$ cat config.mk
export PLATFORM = asap7
export DESIGN_NAME = sid_reg_if_flat
export DESIGN_NICKNAME = d
export VERILOG_FILES = /design/src/rtl/sid_reg_if_if.sv /design/src/rtl/sid_reg_if.sv /design/src/flat_wrapper.sv
export SDC_FILE = /design/constraint.sdc
export NUM_CORES = 1
export LEC_CHECK = 0
export BUFFER_PORTS_ARGS = -buffer_cell BUFx4_ASAP7_75t_R
export CAP_MARGIN = 20
export CORE_MARGIN = 1
export CORE_UTILIZATION = 54
export CORNER = TC
export CTS_CLUSTER_SIZE = 30
export DETAILED_ROUTE_END_ITERATION = 10
export GPL_TIMING_DRIVEN = 0
export PLACE_DENSITY_LB_ADDON = 0.12
export REMOVE_ABC_BUFFERS = 1
export SLEW_MARGIN = 15
export SYNTH_ARGS = -nofsm -noshare
export SYNTH_HDL_FRONTEND = slang
export SYNTH_SLANG_ARGS = --single-unit
$ cat constraint.sdc
# times in ps, capacitances in fF
create_clock -name clk -period 341 [get_ports clk]
set_input_delay 17.05 -clock clk [delete_from_list [all_inputs] [get_ports clk]]
set_output_delay 17.05 -clock clk [all_outputs]
set_load 1 [all_outputs]
$ cat src/rtl/sid_reg_if_if.sv
// Host write bus for the SID register file: raw strobe/fields in, accepted-write event out.
interface sid_reg_if_if;
  logic       wr_strobe_i;
  logic [2:0] addr_i;
  logic [1:0] voice_i;
  logic [7:0] data_i;
  logic       wr_pulse_o;
  logic [1:0] wr_voice_o;
  logic [2:0] wr_addr_o;
  logic [7:0] wr_data_o;

  modport master (
    output wr_strobe_i, addr_i, voice_i, data_i,
    input  wr_pulse_o, wr_voice_o, wr_addr_o, wr_data_o
  );

  modport slave (
    input  wr_strobe_i, addr_i, voice_i, data_i,
    output wr_pulse_o, wr_voice_o, wr_addr_o, wr_data_o
  );
endinterface

$ cat src/rtl/sid_reg_if.sv
// SID register file fed by an asynchronous host strobe: synchronise, edge-detect,
// write the addressed byte and flag gate-bit transitions on voice control registers.
module sid_reg_if #(
  parameter int unsigned SYNC_STAGES = 2
) (
  input  logic           clk,
  input  logic           rst,
  sid_reg_if_if.slave    bus,
  output logic [255:0]   regs_o,
  output logic [2:0]     gate_on_o,
  output logic [2:0]     gate_off_o
);

  logic [SYNC_STAGES-1:0] sync_q;
  logic [SYNC_STAGES-1:0] fill_q;
  logic                   strobe_s;
  logic                   prev_q;
  logic                   armed_q;
  logic                   rise_q;
  logic                   pend_q;
  logic                   pulse_q;
  logic [1:0]             voice_q;
  logic [2:0]             addr_q;
  logic [7:0]             data_q;
  logic [255:0]           regs_q;
  logic [2:0]             gate_on_q;
  logic [2:0]             gate_off_q;

  logic                   writable;
  logic                   ctrl_write;
  logic                   old_gate;
  logic [2:0]             voice_mask;

  assign strobe_s = sync_q[SYNC_STAGES-1];

  always_comb begin
    writable   = 1'b0;
    ctrl_write = 1'b0;
    old_gate   = 1'b0;
    voice_mask = '0;
    if (voice_q == 2'd3) begin
      writable = (addr_q <= 3'd3);
    end else begin
      writable   = (addr_q != 3'd7);
      ctrl_write = pend_q && (addr_q == 3'd6);
      voice_mask = 3'b001 << voice_q;
    end
    old_gate = regs_q[{voice_q, addr_q, 3'b000}];
  end

  always_ff @(posedge clk) begin
    if (rst) begin
      sync_q     <= '0;
      fill_q     <= '0;
      prev_q     <= 1'b0;
      armed_q    <= 1'b0;
      rise_q     <= 1'b0;
      pend_q     <= 1'b0;
      pulse_q    <= 1'b0;
      voice_q    <= '0;
      addr_q     <= '0;
      data_q     <= '0;
      regs_q     <= '0;
      gate_on_q  <= '0;
      gate_off_q <= '0;
    end else begin
      sync_q  <= {sync_q[SYNC_STAGES-2:0], bus.wr_strobe_i};
      // fill_q marks when the chain holds only post-reset samples, so the
      // cleared flops are never mistaken for a genuine low strobe.
      fill_q  <= {fill_q[SYNC_STAGES-2:0], 1'b1};
      prev_q  <= strobe_s;
      armed_q <= armed_q | (fill_q[SYNC_STAGES-1] & ~strobe_s);
      rise_q  <= strobe_s & ~prev_q & armed_q & fill_q[SYNC_STAGES-1];
      pend_q  <= rise_q;
      pulse_q <= pend_q;
      if (rise_q) begin
        voice_q <= bus.voice_i;
        addr_q  <= bus.addr_i;
        data_q  <= bus.data_i;
      end
      if (pend_q && writable) begin
        regs_q[{voice_q, addr_q, 3'b000} +: 8] <= data_q;
      end
      gate_on_q  <= '0;
      gate_off_q <= '0;
      if (ctrl_write && (data_q[0] != old_gate)) begin
        if (data_q[0]) gate_on_q  <= voice_mask;
        else           gate_off_q <= voice_mask;
      end
    end
  end

  assign regs_o         = regs_q;
  assign gate_on_o      = gate_on_q;
  assign gate_off_o     = gate_off_q;
  assign bus.wr_pulse_o = pulse_q;
  assign bus.wr_voice_o = voice_q;
  assign bus.wr_addr_o  = addr_q;
  assign bus.wr_data_o  = data_q;

endmodule

$ cat src/flat_wrapper.sv
// flat-port wrapper written by rule: the top's interface ports become plain ports
module sid_reg_if_flat 
#(
  parameter int unsigned SYNC_STAGES = 2
)
  (clk, rst, regs_o, gate_on_o, gate_off_o, bus_wr_strobe_i, bus_addr_i, bus_voice_i, bus_data_i, bus_wr_pulse_o, bus_wr_voice_o, bus_wr_addr_o, bus_wr_data_o);
  sid_reg_if_if bus_i ();
  input  logic clk;
  input  logic rst;
  output logic [255:0] regs_o;
  output logic [2:0] gate_on_o;
  output logic [2:0] gate_off_o;
  input wire logic [$bits(bus_i.wr_strobe_i)-1:0] bus_wr_strobe_i;
  input wire logic [$bits(bus_i.addr_i)-1:0] bus_addr_i;
  input wire logic [$bits(bus_i.voice_i)-1:0] bus_voice_i;
  input wire logic [$bits(bus_i.data_i)-1:0] bus_data_i;
  output wire logic [$bits(bus_i.wr_pulse_o)-1:0] bus_wr_pulse_o;
  output wire logic [$bits(bus_i.wr_voice_o)-1:0] bus_wr_voice_o;
  output wire logic [$bits(bus_i.wr_addr_o)-1:0] bus_wr_addr_o;
  output wire logic [$bits(bus_i.wr_data_o)-1:0] bus_wr_data_o;
  assign bus_i.wr_strobe_i = bus_wr_strobe_i;
  assign bus_i.addr_i = bus_addr_i;
  assign bus_i.voice_i = bus_voice_i;
  assign bus_i.data_i = bus_data_i;
  assign bus_wr_pulse_o = bus_i.wr_pulse_o;
  assign bus_wr_voice_o = bus_i.wr_voice_o;
  assign bus_wr_addr_o = bus_i.wr_addr_o;
  assign bus_wr_data_o = bus_i.wr_data_o;
  sid_reg_if #(.SYNC_STAGES(SYNC_STAGES)) u_core (.clk(clk), .rst(rst), .bus(bus_i), .regs_o(regs_o), .gate_on_o(gate_on_o), .gate_off_o(gate_off_o));
endmodule
==> flow_metrics.tcl, run 1 <==
set metrics [dict create \
    htree_num_levels 1 \
    swShare_pct 20.7 \
    cp.required_ps 425 \
    mostFrequentLayoutCells "BUFx4, DFFHQNx1, INVx1" \
    clk-insertion-delay-late_ps 99 \
    synth_top_area_share_pct 42.7 \
    drtIter0Drc 255 \
    grt_max_degree 69 \
    final_common_cell "BUFx4" \
    die_w_um 19.0 \
    gr-total-overflow 0 \
    drc 0 \
    yosysTopAreaCell "DFFHQNx1" \
    place_area_um2 175 \
    fin_crit_ps 336 \
    die_y_um 19.0 \
    n_fill_cell 1593 \
    rr_worst_depth 5 \
    rsz0062_at_grt "no" \
    maxCapViolations 0 \
    synth.distinct_cells 34 \
    crit_path_end "u_core.regs_o[17]" \
    critPathMaxFanout 14 \
    rrSetupSlack_ps 5 \
    cp_top_family "simple AND/OR/NAND/NOR gates" \
    syn_area_um2 156 \
    wl_um 3830 \
    finalMaxSlewViolations 0 \
    root_buffer "BUFx4" \
    outcome "finished, final reports clean" \
    ys_warn_count 1 \
    leakagePower_nw 217 \
    worst-path-stages 5 \
    viasPerCell 7.00 \
    powerDensity_nw_per_um2 7730 \
    cp.buffers_inverters 1 \
    die_area_um2 360 \
    cts.sinks 228 \
    critPathSlowestCell "DFFHQNx3" \
    drive_gt1_share_pct 42.7 \
    vias 11700 \
    timing.hold.ws_ps 7.85 \
    timing.fmax_mhz 2980 \
    timing_hold_violations_final 0 \
    ys_ff_latch 228 \
    ir_drop_mv 3.11 \
    p_comb_share_pct 2.6 \
    grt_pass1_wl_um 5690 \
    path_clk_slew_ps 15 \
    crit_type "reg -> reg" \
    antennaDiodeCount 0 \
    numCtsBuffers 28 \
    fin_nets 1543 \
    io_buffers 235 \
    place_congestion 0.557 \
    avgSynthCellArea_um2 0.120 \
    firstDrtPassIters 4 \
    startpoint_type "register" \
    hpwl_um 2490 \
    setup_viol 0 \
    grt_pass1_vias 10400 \
    clock_path_buffers 3 \
    yosysSeqAreaShare_pct 42.7 \
    ant_nets 0 \
    num_rows 62 \
    crit_path_cell_trace "INVx2, AND3x1, AND3x1, AND3x1, OA21x2" \
    critPathMaxStageDelay_ps 95 \
    skew_ps 7.20 \
    num_io_pins 292 \
    p_int_mw 1.15 \
    synth.area.top_cells "DFFHQNx1, OA211x2, OA21x2" \
    grt_use_total_pct 12.3 \
    seqPwrFrac_pct 54.9 \
    post_drt_wl_per_cell_um 2.29 \
    critPathMostFrequentCell "AND3x1" \
    hold_path.class "in -> reg" \
    synthToLayoutAreaGrowth_pct 20.6 \
    clkPwrFrac_pct 42.5 \
    r2r_start "u_core.bus.wr_addr_o[1]" \
    crit_start "u_core.bus.wr_addr_o[1]" \
    rr_endpoint "u_core.regs_o[17]" \
    syn_inst 1295 \
    maxSlewHeadroom_pct 29.7 \
    start_util_pct 55.0 \
    final_area_um2 188 \
    coreArea_um2 283 \
    netSwitchingPower_uw 301 \
    tritoncts "done" \
    post-route-period-util_pct 98.5 \
    cp.arrival_ps 420 \
    worst_pin_slew_ps 225 \
    cp-end-kind "register" \
]
==> kinds of logic after synthesis <==
logic type,Yosys count,synth area share [%]
other,1,0.0281
xor gates and xnor gates,2,0.206
and+or+nand+nor,416,24.1
AOI/OAI and AO/OA,267,19.0
DFF,228,42.7
buffers and inverters,381,14.0
==> layout make-up <==
type,instances,area [um2],share of cell area (%)
Tie cell,56,2.45,1.30
Multi-Input combinational cell,687,68.5,36.5
Tap cell,124,3.62,1.93
Timing Repair Buffer,301,30.2,16.1
Inverter,225,9.99,5.32
Sequential cell,228,66.6,35.4
Clock buffer,48,6.50,3.46
==> registers in the layout, summed over array words and instances (netlist names) <==
register	cells
u_core.regs_o	200
u_core.bus.wr_data_o	8
u_core.bus.wr_addr_o	3
u_core.gate_off_o	3
u_core.gate_on_o	3
u_core.bus.wr_voice_o	2
u_core.fill_q	2
u_core.sync_q	2
u_core.armed_q	1
u_core.bus.wr_pulse_o	1
u_core.pend_q	1
u_core.prev_q	1
u_core.rise_q	1
==> worst min-delay path by stage <==
stage | from | endpoint | slack [ps] | cells after the start
5_1_grt | bus_voice_i[0] | u_core.bus.wr_voice_o[0] | 2 | 5
4_1_cts | bus_data_i[2] | u_core.bus.wr_data_o[2] | 4 | 5
3_3_place_gp | bus_wr_strobe_i | u_core.sync_q[0] | 48 | 2
3_5_place_dp | bus_wr_strobe_i | u_core.sync_q[0] | 48 | 2
2_1_floorplan | rst | u_core.regs_o[10] | 12 | 1
6_report | bus_addr_i[0] | u_core.bus.wr_addr_o[0] | 8 | 5
==> synth_stat cells (all sizes together) <==
master  number
AND2        70
AND3        57
AND4         7
AND5         8
AO21        33
AO22         2
AO31         2
AOI21       25
AOI211       6
AOI22        2
AOI221       1
BUF        156
DFFHQN     228
INV        225
NAND2      115
NAND3        1
NOR2        74
NOR3         1
OA21       101
OA211       92
OA31         1
OAI21        2
OR2         12
OR3         48
OR4         16
OR5          7
TIELO        1
XNOR2        2
==> worst register-to-register path: stages (launching register included) <==
cell and delay, ps:
DFFHQNx3 95, INVx2 38, AND3x1 75, AND3x1 62, AND3x1 31, OA21x2 21
==> metrics by stage <==
stage	utilization, %	setup slack [ps]	TNS [ps]	power, mW	std cells
after CTS	66.3	6.49	0	1.45	1666
after global routing	66.4	1.62	0	1.48	1669
after global placement	61.4	-404	-68210	0.849	1553
final	66.4	4.96	0	1.45	1669
after detailed placement	61.7	-168	-20540	0.852	1555
after floorplan	-	-155	-18327	0.835	1194
==> metal layers <==
layer	GRT usage [%]	routed length, um
M6	0	0
M3	24.6	1800
M4	4.58	400
M7	0	0
M5	3.10	166
M2	27.6	1460
==> repair_timing <==
item | CTS | global route
endpoints found under the setup margin | 211 | 21
gates cloned | 2 | 0
setup buffers | 18 | 3
hold buffers | 43 | 0
hold endpoints to repair | 14 | 0
resized for setup | 28 | 4
pin swaps | 2 | 0
==> power by group through the flow <==
stage               Sequential (mW)  Combinational (mW)  Clock [mW]
floorplan                     0.822              0.0130           0
global placement              0.823              0.0265           0
detailed placement            0.823              0.0297           0
CTS                           0.797              0.0367       0.619
global route                  0.796              0.0398       0.646
finish                        0.797              0.0377       0.616
Power figures use the tool's default switching activity.
==> run 2, diff against run 1 <==
clock period = 360 ps   (was 341 ps; I/O delays follow)
==> flow_metrics.tcl, run 2 (synthesis results as in run 1) <==
set metrics [dict create \
    outcome "finished, final reports clean" \
    num_io_pins 292 \
    post_drt_wl_per_cell_um 2.29 \
    mostFrequentLayoutCells "BUFx4, DFFHQNx1, INVx1" \
    hold_depth 5 \
    root_buffer "BUFx4" \
    firstDrtPassIters 4 \
    drc 0 \
    gr-total-overflow 0 \
    timing_hold_violations_final 0 \
    die_y_um 19.0 \
    viasPerCell 7.04 \
    min_from "bus_addr_i[0]" \
    grt_max_degree 69 \
    htree_num_levels 1 \
    synthToLayoutAreaGrowth_pct 20.0 \
    post-route-period-util_pct 98.4 \
    path_clk_slew_ps 15 \
    numCtsBuffers 28 \
    die_w_um 19.0 \
    wl_um 3800 \
    maxCapViolations 0 \
    rsz0062_at_grt "no" \
    regArea_um2 66.6 \
    ant_nets 0 \
    powerDensity_nw_per_um2 7350 \
    coreArea_um2 283 \
    r2r_start "u_core.bus.wr_addr_o[1]" \
    hold_path.class "in -> reg" \
    ir_drop_mv 2.96 \
    timing.fmax_mhz 2820 \
    drive_gt1_share_pct 41.9 \
    cp.arrival_ps 445 \
    n_fill_cell 1598 \
    crit_type "reg -> reg" \
    clk-insertion-delay-late_ps 99 \
    leakagePower_nw 214 \
    worst_pin_slew_ps 225 \
    hpwl_um 2490 \
    vias 11700 \
    largest_reg_flops 200 \
    critPathMaxFanout 18 \
    maxSlewHeadroom_pct 29.6 \
    grt_pass1_wl_um 5630 \
    grt_pass1_vias 10400 \
    skew_ps 7.57 \
    total_power_mw 1.37 \
    place_congestion 0.557 \
    cts.sinks 228 \
    start_util_pct 55.0 \
    tritoncts "done" \
    timing.hold.ws_ps 8.85 \
    grt_use_total_pct 12.1 \
    startpoint_type "register" \
    antennaDiodeCount 0 \
    fin_nets 1536 \
    num_rows 62 \
    io_buffers 235 \
    die_area_um2 360 \
    cp-end-kind "register" \
    cp.required_ps 451 \
    setup_viol 0 \
    finalMaxSlewViolations 0 \
    crit_start "u_core.bus.wr_addr_o[1]" \
    clock_path_buffers 3 \
    multi_input_area_um2 68.3 \
    rr_worst_depth 5 \
    fin_crit_ps 354 \
    drtIter0Drc 216 \
    final_common_cell "BUFx4" \
]
-- run 2: cell count changes in the layout (fill, tap and decap cells not counted), moves of 2 or more --
| cell | delta |
|---|---|
| NOR2x1 | +2 |
| BUFx3 | -5 |
| OR5x2 | -2 |
| OR5x1 | +2 |
| NOR2x2 | -2 |
| BUFx6f | -2 |
-- run 2: per-layer routing --
layer / GRT usage, % / vias to the layer above / wire, um / share of wire [%]
M1: - / 4491 / - / -
M2: 27.4 / 6101 / 1440 / 38
M3: 24.2 / 883 / 1780 / 47
M4: 4.65 / 225 / 415 / 11
M5: 3.05 / 0 / 164 / 4.3
M6: 0 / 0 / 0 / 0
M7: 0 / - / 0 / 0
-- run 2: final cells by class --
class	count	area share, %
Timing Repair Buffer	294	15.7
Tap cell	124	1.94
Inverter	225	5.33
Clock buffer	48	3.48
Sequential cell	228	35.6
Multi-Input combinational cell	687	36.6
Tie cell	56	1.31
-- run 2: power breakdown --
group / total, mW / leakage (nW) / internal (mW) / switching (mW)
clock: 0.583 / 8.27 / 0.323 / 0.261
combinational: 0.0351 / 156 / 0.0126 / 0.0223
sequential: 0.755 / 50.2 / 0.754 / 0.00124
-- run 2: what timing repair did --
item / CTS / global route
pin swaps: 2 / 1
resized for setup: 20 / 1
gates cloned: 1 / 1
endpoints found under the setup margin: 200 / 63
endpoints found under the hold margin: 14 / 0
hold buffers: 43 / 0
setup buffers: 14 / 0
-- run 2: worst paths after layout --
kind | to | slack, ps
setup reg to reg | u_core.regs_o[163] | 6
hold reg to reg | u_core.sync_q[1] | 50
hold / removal | u_core.bus.wr_addr_o[0] | 9
setup / recovery | u_core.regs_o[163] | 6
-- run 2: per-stage QoR --
stage	setup TNS [ps]	util (%)	std cells	instance area [um2]	worst slack, ps
after floorplan	-14230	-	1194	146	-136
after detailed placement	-16710	61.7	1555	175	-149
final	0	66.0	1662	187	5.67
after global placement	-64158	61.4	1553	174	-386
after CTS	-0.250	66.0	1661	187	-0.250
after global routing	0	66.0	1662	187	0.451
-- run 2: critical path, stage by stage (launching register included) --
cell      delay (ps)
DFFHQNx3          94
AND3x4            58
OR4x2             71
OR3x1             59
AND2x2            33
OA21x2            23
==> run 3, diff against run 2 <==
CORE_UTILIZATION = 56   (was 54)
CTS_BUF_LIST = BUFx4_ASAP7_75t_R   (was unset)
==> flow_metrics.tcl, run 3 (synthesis results as in run 1) <==
set metrics [dict create \
    worst_slack_ps 3.97 \
    die_area_um2 349 \
    final_area_um2 186 \
    start_util_pct 56.9 \
    drc 0 \
    io_buffers 235 \
    numCtsBuffers 40 \
    cp-end-kind "register" \
    grt_pass1_wl_um 5650 \
    final_util_pct 68.0 \
    fin_nets 1546 \
    die_w_um 18.7 \
    leakagePower_nw 213 \
    num_rows 61 \
    drive_gt1_share_pct 42.5 \
    pre_cts_ws_ps -147 \
    num_io_pins 292 \
    setup_viol 0 \
    root_buffer "BUFx4" \
    worst_pin_slew_ps 233 \
    cp.buffers_inverters 0 \
    hpwl_um 2490 \
    post-route-period-util_pct 98.9 \
    wl_m2_um 1400 \
    post_drt_wl_per_cell_um 2.25 \
    viasPerCell 7.01 \
    maxSlewHeadroom_pct 27.2 \
    critPathMaxFanout 18 \
    cp.arrival_ps 440 \
    rrSetupSlack_ps 4 \
    total_power_mw 1.31 \
    wl_m3_um 1730 \
    path_clk_slew_ps 20 \
    cts.sinks 228 \
    tritoncts "done" \
    skew_ps 6.13 \
    wl_um 3750 \
    clk-insertion-delay-late_ps 92 \
    rsz0062_at_grt "no" \
    ant_nets 0 \
    route.m4.wl_um 459 \
    timing_hold_violations_final 0 \
    largest_reg_flops 200 \
    grt_pass1_vias 10700 \
    place_area_um2 175 \
    powerDensity_nw_per_um2 7060 \
    crit_path_cell_trace "AND3x4, OR4x2, OR3x1, AND2x2, OA21x2" \
    maxCapViolations 0 \
    rr_endpoint "u_core.regs_o[167]" \
    die_y_um 18.7 \
    synthToLayoutAreaGrowth_pct 19.6 \
    mostFrequentLayoutCells "BUFx4, DFFHQNx1, INVx1" \
    finalMaxSlewViolations 0 \
    place_congestion 0.567 \
    hold-path-endpoint "u_core.bus.wr_addr_o[1]" \
    hold_depth 5 \
    clock_path_buffers 3 \
    hold_path.class "in -> reg" \
    outcome "finished, final reports clean" \
    htree_num_levels 2 \
    coreArea_um2 274 \
    ir_drop_mv 3.69 \
    grt_use_total_pct 12.6 \
    critPathSlowestCell "DFFHQNx3" \
    cp_top_family "simple AND/OR/NAND/NOR gates" \
    rr_worst_depth 5 \
    antennaDiodeCount 0 \
    r2r_start "u_core.bus.wr_addr_o[1]" \
    min_from "bus_addr_i[1]" \
    crit_type "reg -> reg" \
    drtIter0Drc 283 \
    timing.fmax_mhz 2810 \
    gr-total-overflow 0 \
    cp.required_ps 444 \
    firstDrtPassIters 3 \
    vias 11700 \
    fin_crit_ps 356 \
    startpoint_type "register" \
    grt_max_degree 72 \
    final.setup.tns_ps 0 \
    critPathMaxStageDelay_ps 98 \
    final_common_cell "BUFx4" \
]
## run 3: changes by cell type in the layout (fill, tap and decap cells not counted), moves of 3 or more
cell	previous run	this run
BUFx4	238	288
BUFx8	26	0
BUFx2	56	43
INVx2	3	11
BUFx4f	7	1
BUFx3	8	5
## run 3: timing repair
item / in CTS / in global routing
gates cloned: 2 / 0
endpoints found under the hold margin: 14 / 0
pin swaps: 2 / 0
endpoints found under the setup margin: 200 / 38
gates resized for setup: 19 / 5
hold buffers: 43 / 0
setup buffers: 9 / 3
## run 3: how the worst max path moves through the flow
stage / start / to / slack (ps) / cells after the start
6_report: u_core.bus.wr_addr_o[1] / u_core.regs_o[167] / 4 / 5
5_1_grt: u_core.bus.wr_voice_o[1] / u_core.regs_o[68] / 2 / 5
4_1_cts: u_core.bus.wr_addr_o[1] / u_core.regs_o[183] / 5 / 5
3_5_place_dp: u_core.bus.wr_voice_o[1] / u_core.regs_o[83] / -147 / 5
3_3_place_gp: rst / u_core.regs_o[171] / -378 / 3
2_1_floorplan: u_core.bus.wr_addr_o[1] / u_core.regs_o[83] / -136 / 5
## run 3: layout make-up
cell class	instances	area (um2)
clock buffer	53	5.41
inverter	225	9.94
timing repair buffer	292	29.4
multi-input combinational	687	68.5
tie	56	2.45
clock inverter	7	0.408
sequential	228	66.6
tap	122	3.56
fill	1548	87.7
## run 3: layer usage
layer  share of wire [%]  vias to the layer above  GRT usage, %
M3                    46                      832          24.8
M7                     0                        -             0
M1                     -                     4511             -
M2                    37                     6143          28.9
M5                   4.5                        0          3.37
M4                    12                      219          4.96
M6                     0                        0             0
## run 3: through the flow
| step | hold WS (ps) | cells |
|---|---|---|
| after floorplan | 12.7 | 1194 |
| after global placement | 48.7 | 1551 |
| after detailed placement | 48.8 | 1553 |
| after CTS | 12.0 | 1667 |
| after global routing | 9.74 | 1670 |
| final | 14.4 | 1670 |
## run 3: where the power goes
group | internal [mW] | switching [mW] | leakage, nW | total [mW]
Clock | 0.265 | 0.261 | 6.68 | 0.527
Sequential | 0.750 | 0.00125 | 50.2 | 0.752
Combinational | 0.0130 | 0.0221 | 156 | 0.0353
Total | 1.03 | 0.285 | 213 | 1.31
## run 3: worst register-to-register path, stage delays in order, from the launching register on
cell	delay (ps)
DFFHQNx3	98
AND3x4	62
OR4x2	69
OR3x1	60
AND2x2	36
OA21x2	23
